## src/rtl/fir_decim_avg.sv

```systemverilog
// Block averager and 2-entry output queue behind the 3rd-order FIR, with a sticky drop flag.
// Optional round-half-up averaging is enabled by defining FIR_DECIM_ROUND_EN.
module fir_decim_avg #(
    parameter int IN_W       = 10,
    parameter int LOG2_DECIM = 2
) (
    input  logic            Clk,
    input  logic            Rst,
    input  logic [IN_W-1:0] Y_in,
    input  logic            Y_valid,
    output logic [IN_W-1:0] Avg_out,
    output logic            Avg_valid,
    input  logic            Avg_ready,
    output logic            Ovf
);

    localparam int ACC_W = IN_W + LOG2_DECIM;
    localparam int CNT_W = (LOG2_DECIM > 0) ? LOG2_DECIM : 1;
    localparam int DECIM = 1 << LOG2_DECIM;
    localparam logic [CNT_W-1:0] CNT_LAST = CNT_W'(DECIM - 1);
`ifdef FIR_DECIM_ROUND_EN
    localparam logic [ACC_W-1:0] RND = ACC_W'(DECIM / 2);
`endif

    typedef enum logic [1:0] {
        Q_EMPTY = 2'b00,
        Q_ONE   = 2'b01,
        Q_FULL  = 2'b10
    } q_state_t;

    logic [ACC_W-1:0] acc_r;
    logic [CNT_W-1:0] cnt_r;
    logic [ACC_W-1:0] sum_s;
    logic [IN_W-1:0]  result_s;
    logic             push_s;
    logic             pop_s;
    q_state_t         state_r;
    q_state_t         next_state_s;
    logic [IN_W-1:0]  head_r;
    logic [IN_W-1:0]  tail_r;
    logic [IN_W-1:0]  head_nxt_s;
    logic [IN_W-1:0]  tail_nxt_s;
    logic             drop_s;
    logic             valid_r;
    logic             ovf_r;

    assign push_s   = Y_valid && (cnt_r == CNT_LAST);
    assign pop_s    = (state_r != Q_EMPTY) && Avg_ready;
    assign result_s = sum_s[ACC_W-1:LOG2_DECIM];

    // Running block sum; the rounding term only enters on the closing sample so acc never sees it.
    always_comb begin
        sum_s = acc_r + ACC_W'(Y_in);
`ifdef FIR_DECIM_ROUND_EN
        if (push_s) begin
            sum_s = sum_s + RND;
        end else begin
            sum_s = sum_s;
        end
`endif
    end

    // Accumulator and sample counter; both hold across Y_valid gaps.
    always_ff @(posedge Clk or negedge Rst) begin
        if (!Rst) begin
            acc_r <= {ACC_W{1'b0}};
            cnt_r <= {CNT_W{1'b0}};
        end else if (Y_valid) begin
            if (push_s) begin
                acc_r <= {ACC_W{1'b0}};
                cnt_r <= {CNT_W{1'b0}};
            end else begin
                acc_r <= sum_s;
                cnt_r <= cnt_r + CNT_W'(1);
            end
        end else begin
            acc_r <= acc_r;
            cnt_r <= cnt_r;
        end
    end

    // Queue occupancy state register.
    always_ff @(posedge Clk or negedge Rst) begin
        if (!Rst) begin
            state_r <= Q_EMPTY;
        end else begin
            state_r <= next_state_s;
        end
    end

    // Queue occupancy next state; a simultaneous push and pop leaves occupancy unchanged.
    always_comb begin
        next_state_s = state_r;
        case (state_r)
            Q_EMPTY: begin
                if (push_s) next_state_s = Q_ONE;
                else        next_state_s = Q_EMPTY;
            end
            Q_ONE: begin
                if (push_s && !pop_s)      next_state_s = Q_FULL;
                else if (pop_s && !push_s) next_state_s = Q_EMPTY;
                else                       next_state_s = Q_ONE;
            end
            Q_FULL: begin
                if (pop_s && !push_s) next_state_s = Q_ONE;
                else                  next_state_s = Q_FULL;
            end
            default: next_state_s = Q_EMPTY;
        endcase
    end

    // Queue data movement and drop detection.
    always_comb begin
        head_nxt_s = head_r;
        tail_nxt_s = tail_r;
        drop_s     = 1'b0;
        case (state_r)
            Q_EMPTY: begin
                if (push_s) head_nxt_s = result_s;
                else        head_nxt_s = head_r;
            end
            Q_ONE: begin
                if (push_s && pop_s) head_nxt_s = result_s;
                else if (push_s)     tail_nxt_s = result_s;
                else                 head_nxt_s = head_r;
            end
            Q_FULL: begin
                if (pop_s) begin
                    head_nxt_s = tail_r;
                    if (push_s) tail_nxt_s = result_s;
                    else        tail_nxt_s = tail_r;
                end else if (push_s) begin
                    drop_s = 1'b1;
                end else begin
                    drop_s = 1'b0;
                end
            end
            default: begin
                head_nxt_s = head_r;
                tail_nxt_s = tail_r;
                drop_s     = 1'b0;
            end
        endcase
    end

    // Registered queue storage and outputs; head keeps its last value once the queue empties.
    always_ff @(posedge Clk or negedge Rst) begin
        if (!Rst) begin
            head_r  <= {IN_W{1'b0}};
            tail_r  <= {IN_W{1'b0}};
            valid_r <= 1'b0;
            ovf_r   <= 1'b0;
        end else begin
            head_r  <= head_nxt_s;
            tail_r  <= tail_nxt_s;
            valid_r <= (next_state_s != Q_EMPTY);
            ovf_r   <= ovf_r | drop_s;
        end
    end

    assign Avg_out   = head_r;
    assign Avg_valid = valid_r;
    assign Ovf       = ovf_r;

endmodule

```

## config.mk

```make
export PLATFORM = asap7
export DESIGN_NAME = fir_decim_avg
export DESIGN_NICKNAME = d
export VERILOG_FILES = /design/src/rtl/fir_decim_avg.sv
export SDC_FILE = /design/constraint.sdc
export NUM_CORES = 1
export LEC_CHECK = 0
export BUFFER_PORTS_ARGS = -buffer_cell BUFx2_ASAP7_75t_R
export CAP_MARGIN = 30
export CORE_MARGIN = 0.75
export CORE_UTILIZATION = 50
export CORNER = TC
export DETAILED_ROUTE_END_ITERATION = 12
export HOLD_SLACK_MARGIN = 6.0
export PLACE_DENSITY = 0.85
export SLEW_MARGIN = 20
export SYNTH_ARGS = -nofsm -noshare
export SYNTH_HDL_FRONTEND = slang
export SYNTH_SLANG_ARGS = --single-unit
```

## constraint.sdc

```tcl
# times in ps, capacitances in fF
create_clock -name Clk -period 335 [get_ports Clk]
set_clock_uncertainty 15 [all_clocks]
set_input_delay 50.25 -clock Clk [delete_from_list [all_inputs] [get_ports Clk]]
set_output_delay 50.25 -clock Clk [all_outputs]
set_load 0.5 [all_outputs]
```

==> impl_metrics.ini, run 1 <==
[run_status]
outcome = complete, but fails checks
failed_checks = setup timing

[timing]
tightest_slew_ps = 168
rsz0062_at_grt = true
slew_violations = 0
final.setup.tns_ps = -100
hold_viol = 0
relSlewSlack_pct = 47.7
setup_slack_ps = -18.8
fin_crit_ps = 354
max_freq_mhz = 2830
setup_viol = 10
min_period_over_period_pct = 106
hold-worst-slack_ps = 4.06

[clock_tree]
cts_tree = done
cts_buffers = 5
h-tree-depth = 2
cts-root-buf = BUFx2
clock_sinks = 38
holdBufCountCts = 0
clk_transition_reported_paths_ps = 36
clk_latency_ps = 55
cts_buffer_depth = 2

[pwr]
comb_power_share_pct = 58.1
clkPwrFrac_pct = 9.2
p_sw_share_pct = 38.0
cellPowerDensity_mw_per_mm2 = 19100
p_sw_mw = 0.303
seq_power_share_pct = 32.7
intPower_mw = 0.495
vdd_drop_max_mv = 3.57
power.leakage_nw = 27.9

[layout]
nFillCells = 377
drive_above_1_share_pct = 38.3
area.growth.synth_to_final_pct = 19.6
antennaDiodeCount = 0
nets = 338
final_cell_mix = DFFASRHQNx1 (38), TIEHIx1 (38), INVx1 (34), BUFx2 (30), BUFx3 (18)

[global_routing]
grt_overflow_total = 0
grt_start_max_net_pins = 39
grt_use_total_pct = 8.19
grt_pass1_wl_um = 1040
grt_pass1_vias = 2280

[synthesis]
synth.area.top_cells = DFFASRHQNx1 (41%), XNOR2x2 (6.9%), INVx1 (4.4%), AO21x1 (4.2%), OA21x2 (3.8%)
ys_warn_count = 1
synth_ff_type = DFFASRHQNx1
synth.distinct_cells = 38
yosysTopAreaCell = DFFASRHQNx1
syn_area_per_cell_um2 = 0.143
ys_seq_area_share_pct = 41.1
syn_area_um2 = 35.0
synthArstFlopShare_pct = 100
yosys_register_bits = 38
synthCells = 245
yosysTopAreaCellShare_pct = 41.1

[floorplan]
die_w_um = 9.87
start_util_pct = 52.0
rows = 30
top_level_ports = 26
dieArea_um2 = 97.4
die_h_um = 9.87
core_um2 = 67.4

[place]
io_buffer_count = 25
dpl.hpwl_um = 474
routabilityCongestion = 0.578
dp_slack_ps = -23.6

[drt]
drc_errors = 0
vias = 2441
antenna_left = 0
wl_per_cell_um = 1.61
drtIter0Drc = 62
drt_wl_total_um = 619
via_per_inst = 6.36
firstDrtPassIters = 4

[worst_setup_path]
cp.required_ps = 357
reg2reg_from = acc_r[0]
worstPathArrival_ps = 376
criticalPathCategory = flip-flop to flip-flop
start_kind = flip-flop
path_max_fanout = 3
cp-startpoint = acc_r[0]
end_kind = flip-flop

[job]
maxCapViolCount = 0

[hold_path]
hp-class = input port to asynchronous set/reset pin
[stage by stage]
stage | utilization (%) | cell area [um2] | total power, mW | instances
floorplan | - | 36.7 | 0.628 | 282
global placement | 60.4 | 40.7 | 0.707 | 371
detailed placement | 60.4 | 40.7 | 0.713 | 371
CTS | 62.2 | 41.9 | 0.798 | 384
global route | 62.2 | 41.9 | 0.830 | 384
finish | 62.2 | 41.9 | 0.799 | 384
[synthesized netlist by cell type (7+ instances only)]
cell type	n
OA21x2	13
NAND2x1	15
BUFx2	8
DFFASRHQNx1	38
MAJx2	7
AND2x2	12
AND3x1	13
AOI21x1	7
INVx1	35
XNOR2x2	15
AO22x1	8
AO21x1	17
[timing repair]
action | 4_1_cts | 5_1_grt
resized for setup | 2 | 0
setup buffers | 5 | 2
endpoints found under the setup margin | 13 | 19
pin swaps | 10 | 9
hold endpoints to repair | 0 | 0
[state kept, by name (all words and copies together) (netlist names)]
register	cells
Avg_out	10
Avg_valid	1
Ovf	1
acc_r	12
cnt_r	2
state_r	2
tail_r	10
[routing by layer]
layer	share of wire (%)	up-vias	global-route usage (%)	routed length (um)
M7	0	-	0	0
M1	-	949	-	-
M4	7.6	22	2.03	47
M3	52	133	17.0	323
M5	2.9	0	2.64	18
M6	0	0	0	0
M2	37	1337	18.2	230
[layout make-up]
type	count	area (um2)	area share (%)
sequential	38	14.4	34.4
clock buffer	6	0.539	1.29
multi-input combinational	159	18.2	43.3
timing repair buffer	44	3.54	8.46
clock inverter	2	0.146	0.348
inverter	37	1.69	4.04
tie	38	1.66	3.97
tap	60	1.75	4.18
[worst max-delay path, cell delays in order (launching register included)]
cell	delay, ps
DFFASRHQNx1	66
INVx1	14
AND2x2	23
FAx1	26
INVx1	13
MAJx2	29
MAJx2	29
OA211x2	35
AO221x1	41
XNOR2x1	18
AO221x1	27
[power groups by stage]
stage,Clock [mW],Combinational [mW],Sequential [mW]
2_1_floorplan,0,0.370,0.258
3_3_place_gp,0,0.442,0.265
3_5_place_dp,0,0.447,0.266
4_1_cts,0.0744,0.463,0.261
5_1_grt,0.0780,0.487,0.265
6_report,0.0733,0.464,0.261
[worst paths after layout]
| check | to | slack, ps | cells after the start |
|---|---|---|---|
| setup / recovery | Avg_out[8] | -19 | 10 |
| hold / removal | Avg_out[7] | 4 | 1 |
| setup reg to reg | Avg_out[8] | -19 | 10 |
| hold reg to reg | Ovf | 38 | 1 |
| max in group asynchronous | acc_r[6] | 260 | 1 |
| min in group Clk | Ovf | 8 | 3 |
[cells by family (layout without fill, tap and decap cells)]
logic type | after synthesis | in the layout | share of synthesized area, %
compound gates | 74 | 74 | 24.9
flops | 38 | 38 | 41.1
xor+xnor | 18 | 18 | 8.28
other cells | 1 | 38 | 0.125
buf+inv | 47 | 89 | 6.95
simple gates | 59 | 59 | 15.4
fa+ha+maj | 8 | 8 | 3.20
(Power assumes the default switching activity.)
==> run 2: changes to the inputs <==
- BUFFER_PORTS_ARGS: -buffer_cell BUFx2_ASAP7_75t_R -> -buffer_cell BUFx3_ASAP7_75t_R
- PLACE_DENSITY: 0.85 -> 0.82
- clock period: 335 -> 440 ps (I/O delays scaled with it)
==> run 2 against run 1 <==
The run now ends clean. Fmax decreased by 4.9%. Power decreased by 27%. Final area decreased by 3.2%. Utilization decreased by 2.0 points. Clock power decreased by 31%. Critical endpoint unchanged. First-iteration DRC count unchanged. Critical path type unchanged.
==> impl_metrics.ini, run 2 (synthesis gave the netlist of run 1 again) <==
[clock_tree]
post_cts_resized = 0
holdBufCountCts = 0
clk_latency_ps = 52
cts-root-buf = BUFx2
h-tree-depth = 2
cts_tree = done
postCtsSetupBuffers = 0
clk_transition_reported_paths_ps = 34
cts_buffers = 5
clock_sinks = 38
cts_buffer_depth = 2

[global_routing]
grt_use_total_pct = 8.26
grt_start_max_net_pins = 39
grt_pass1_wl_um = 1040
grt_pass1_vias = 2305
grt_overflow_total = 0

[floorplan]
die_h_um = 9.87
core_um2 = 67.4
rows = 30
die_w_um = 9.87
top_level_ports = 26
dieArea_um2 = 97.4
start_util_pct = 52.0

[drt]
drtIter0Drc = 62
vias = 2455
wl_per_cell_um = 1.72
drt_wl_total_um = 626
drc_errors = 0
antenna_left = 0
via_per_inst = 6.73
firstDrtPassIters = 4

[layout]
drive_above_1_share_pct = 34.1
antennaDiodeCount = 0
nets = 321
final_cell_mix = DFFASRHQNx1 (38), TIEHIx1 (38), INVx1 (35), BUFx3 (27), AO21x1 (17)
post-route-util_pct = 60.2
nFillCells = 371
regMostFlops = acc_r
area.growth.synth_to_final_pct = 15.7
design_area_um2 = 40.5
largest_register_ff_count = 12

[timing]
min_period_over_period_pct = 84.6
relSlewSlack_pct = 63.2
setup_viol = 0
fin_crit_ps = 372
final.setup.tns_ps = 0
rsz0062_at_grt = false
max_freq_mhz = 2690
hold_viol = 0
slew_violations = 0
tightest_slew_ps = 118
setup_slack_ps = 67.8

[worst_setup_path]
cp.required_ps = 459
slowest_delay_ps = 65
end_kind = flip-flop
path_cells = INVx1 -> AND2x2 -> FAx1 -> INVx1 -> MAJx2 -> MAJx2 -> OA211x2 -> AO221x1 -> XNOR2x1 -> AO221x1
start_kind = flip-flop
criticalPathCategory = flip-flop to flip-flop
path_max_fanout = 3
critPathTopFamily = compound AO/OA/AOI/OAI gates
worstPathArrival_ps = 391
worst-path-buf-inv = 2
cp_slowest_cell = DFFASRHQNx1

[place]
io_buffer_count = 25
dpl.hpwl_um = 467
place_area_um2 = 40.0
dp_slack_ps = 69.3
routabilityCongestion = 0.568

[pwr]
p_sw_share_pct = 38.4
cellPowerDensity_mw_per_mm2 = 14400
intPower_mw = 0.359
vdd_drop_max_mv = 2.76
p_sw_mw = 0.224
design_power_total_mw = 0.583
power.leakage_nw = 26.6
comb_power_share_pct = 56.8
clkPwrFrac_pct = 8.6
seq_power_share_pct = 34.5

[hold_path]
hp-class = input port to asynchronous set/reset pin

[job]
maxCapViolCount = 0

[run_status]
outcome = completed
## run 2: worst paths after layout
kind                       startpoint         end  slack (ps)  depth (start not counted)
max reg2reg                  acc_r[0]  Avg_out[8]          68                         10
min                               Rst  Avg_out[7]           9                          1
max                          acc_r[0]  Avg_out[8]          68                         10
min reg2reg                       Ovf         Ovf          40                          1
min in group Clk              Y_valid    acc_r[1]          13                          2
max in group asynchronous         Rst    acc_r[2]         370                          1
## run 2: final cells by class
type	instances	area [um2]	area share [%]
multi-input cells	159	18.2	44.8
flip-flops and latches	38	14.4	35.5
repair buffers	27	2.36	5.83
well taps	60	1.75	4.31
inverters	37	1.68	4.14
tie cells	38	1.66	4.10
clock buffers	6	0.539	1.33
## run 2: per-stage QoR
stage / std cells / hold slack (ps)
2_1_floorplan: 282 / 29.8
3_5_place_dp: 359 / 40.7
6_report: 365 / 8.77
5_1_grt: 365 / 11.1
3_3_place_gp: 359 / 40.6
4_1_cts: 365 / 10.5
## run 2: power by group through the flow
stage | clock network, mW | logic, mW | registers [mW]
3_3_place_gp | 0 | 0.324 | 0.204
6_report | 0.0504 | 0.331 | 0.201
3_5_place_dp | 0 | 0.328 | 0.205
5_1_grt | 0.0538 | 0.347 | 0.205
4_1_cts | 0.0510 | 0.330 | 0.201
2_1_floorplan | 0 | 0.282 | 0.196
## run 2: layer usage
metal  part of all wire, %  vias up  routed length, um  track usage [%]
M4                     6.7       23                 42             1.82
M7                       0        -                  0                0
M6                       0        0                  0                0
M5                     2.2        0                 14             2.16
M3                      54      128                338             17.7
M2                      37     1392                230             18.3
M1                       -      912                  -                -
==> run 3: changes to the inputs <==
- clock period: 440 -> 370 ps (I/O delays scaled with it)
==> run 3 against run 2 <==
Sequential power rose by 19%. Setup slack worse by 65 ps. Critical path depth stayed put. Fmax rose by 1.4%. Non-clock buffer count is 4 higher. Global-route usage decreased by 0.29 points. Wire length fell by 3.4%. Critical path type unchanged.
==> impl_metrics.ini, run 3 (synthesis gave the netlist of run 1 again) <==
[drt]
vias = 2439
drtIter0Drc = 66
antenna_left = 0
drc_errors = 0
wl_per_cell_um = 1.63
firstDrtPassIters = 4
drt_wl_total_um = 605
via_per_inst = 6.57

[floorplan]
top_level_ports = 26
start_util_pct = 52.0
dieArea_um2 = 97.4
core_um2 = 67.4
die_w_um = 9.87
rows = 30
die_h_um = 9.87

[global_routing]
grt_pass1_wl_um = 1020
top_usage_layer = M2
grt_start_max_net_pins = 39
grtUsagem3_pct = 16.8
grt_use_total_pct = 7.97
grt_overflow_total = 0
grtUsagem2_pct = 17.8
grt_pass1_vias = 2297
m4_usage_pct = 1.99

[timing]
min_period_over_period_pct = 99.2
rsz0062_at_grt = true
relSlewSlack_pct = 46.2
slew_violations = 0
setup_viol = 0
fin_crit_ps = 367
tightest_slew_ps = 172
hold_viol = 0
max_freq_mhz = 2730
hold-worst-slack_ps = 6.28

[place]
routabilityCongestion = 0.555
io_buffer_count = 25
dpl.hpwl_um = 459
place_area_um2 = 40.0

[worst_setup_path]
path_max_fanout = 3
criticalPathCategory = flip-flop to flip-flop
cp.required_ps = 392
end_kind = flip-flop
cp_slowest_cell = DFFASRHQNx1
path_cells = INVx1 -> AND2x2 -> FAx1 -> INVx1 -> MAJx2 -> MAJx2 -> OA211x2 -> AO221x1 -> XNOR2x1 -> AO221x1
start_kind = flip-flop
worstPathArrival_ps = 388
slowest_delay_ps = 65

[clock_tree]
post_cts_resized = 0
clk_latency_ps = 53
h-tree-depth = 2
cts_buffer_depth = 2
cts_tree = done
clk_transition_reported_paths_ps = 34
clock_sinks = 38
cts-root-buf = BUFx2
cts_buffers = 5

[layout]
final_cell_mix = DFFASRHQNx1 (38), TIEHIx1 (38), INVx1 (35), BUFx3 (29), AO21x1 (17)
area.growth.synth_to_final_pct = 17.4
ff_latch_area_um2 = 14.4
nets = 325
antennaDiodeCount = 0
largest_register_ff_count = 12
design_area_um2 = 41.1
drive_above_1_share_pct = 35.4
regMostFlops = acc_r
post-route-util_pct = 61.1
multi_input_area_um2 = 18.2
nFillCells = 348

[pwr]
power.leakage_nw = 27.2
cellPowerDensity_mw_per_mm2 = 17300
vdd_drop_max_mv = 3.87

[hold_path]
hp-class = input port to asynchronous set/reset pin

[run_status]
outcome = completed

[job]
maxCapViolCount = 0
run 3: cell count changes in the layout (fill, tap and decap cells not counted):
cell,delta
BUFx3,+2
BUFx10,+1
BUFx2,+3
run 3: layout make-up:
type / instances / share of cell area (%)
Multi-Input combinational cell: 159 / 44.1
Timing Repair Buffer: 31 / 6.52
Tie cell: 38 / 4.04
Tap cell: 60 / 4.25
Clock buffer: 8 / 1.98
Inverter: 37 / 4.08
Sequential cell: 38 / 35.0
run 3: power breakdown:
part	switching (mW)	internal, mW	total [mW]	leakage, nW
Combinational	0.186	0.211	0.397	19.5
Sequential	0.0423	0.197	0.239	6.73
Clock	0.0395	0.0367	0.0762	0.955
run 3: metal layers:
metal | vias to the layer above | wire length, um
M1 | 923 | -
M2 | 1367 | 228
M3 | 126 | 322
M4 | 23 | 38
M5 | 0 | 16
M6 | 0 | 0
M7 | - | 0
run 3: through the flow:
step	power [mW]	setup TNS, ps	worst slack, ps	std cells
floorplan	0.569	0	19.5	282
finish	0.713	0	3.09	371
CTS	0.709	0	0.173	369
global route	0.740	-18.6	-10.8	371
global placement	0.628	0	12.6	359
detailed placement	0.634	0	6.12	359
run 3: final timing paths:
kind / startpoint / to / slack, ps / cells after the start
max: acc_r[0] / Avg_out[8] / 3 / 10
min: Rst / Avg_out[5] / 6 / 2
max reg2reg: acc_r[0] / Avg_out[8] / 3 / 10
min reg2reg: Ovf / Ovf / 39 / 1
max in group asynchronous: Rst / acc_r[3] / 289 / 2
min in group Clk: Avg_ready / Ovf / 11 / 3
run 3: worst max-delay path, delay by kind of cell (launching register included):
| family | cells | cell delay (ps) |
|---|---|---|
| fa+ha+maj | 3 | 92 |
| buf+inv | 2 | 30 |
| simple gates | 1 | 24 |
| compound gates | 3 | 105 |
| xor+xnor | 1 | 19 |
| flops | 1 | 65 |
run 3: what timing repair did:
action | in CTS | in global routing
hold buffers | 2 | 0
hold endpoints to repair | 41 | 0
endpoints found under the setup margin | 1 | 2
pin swaps | 1 | 3
setup buffers | 0 | 2
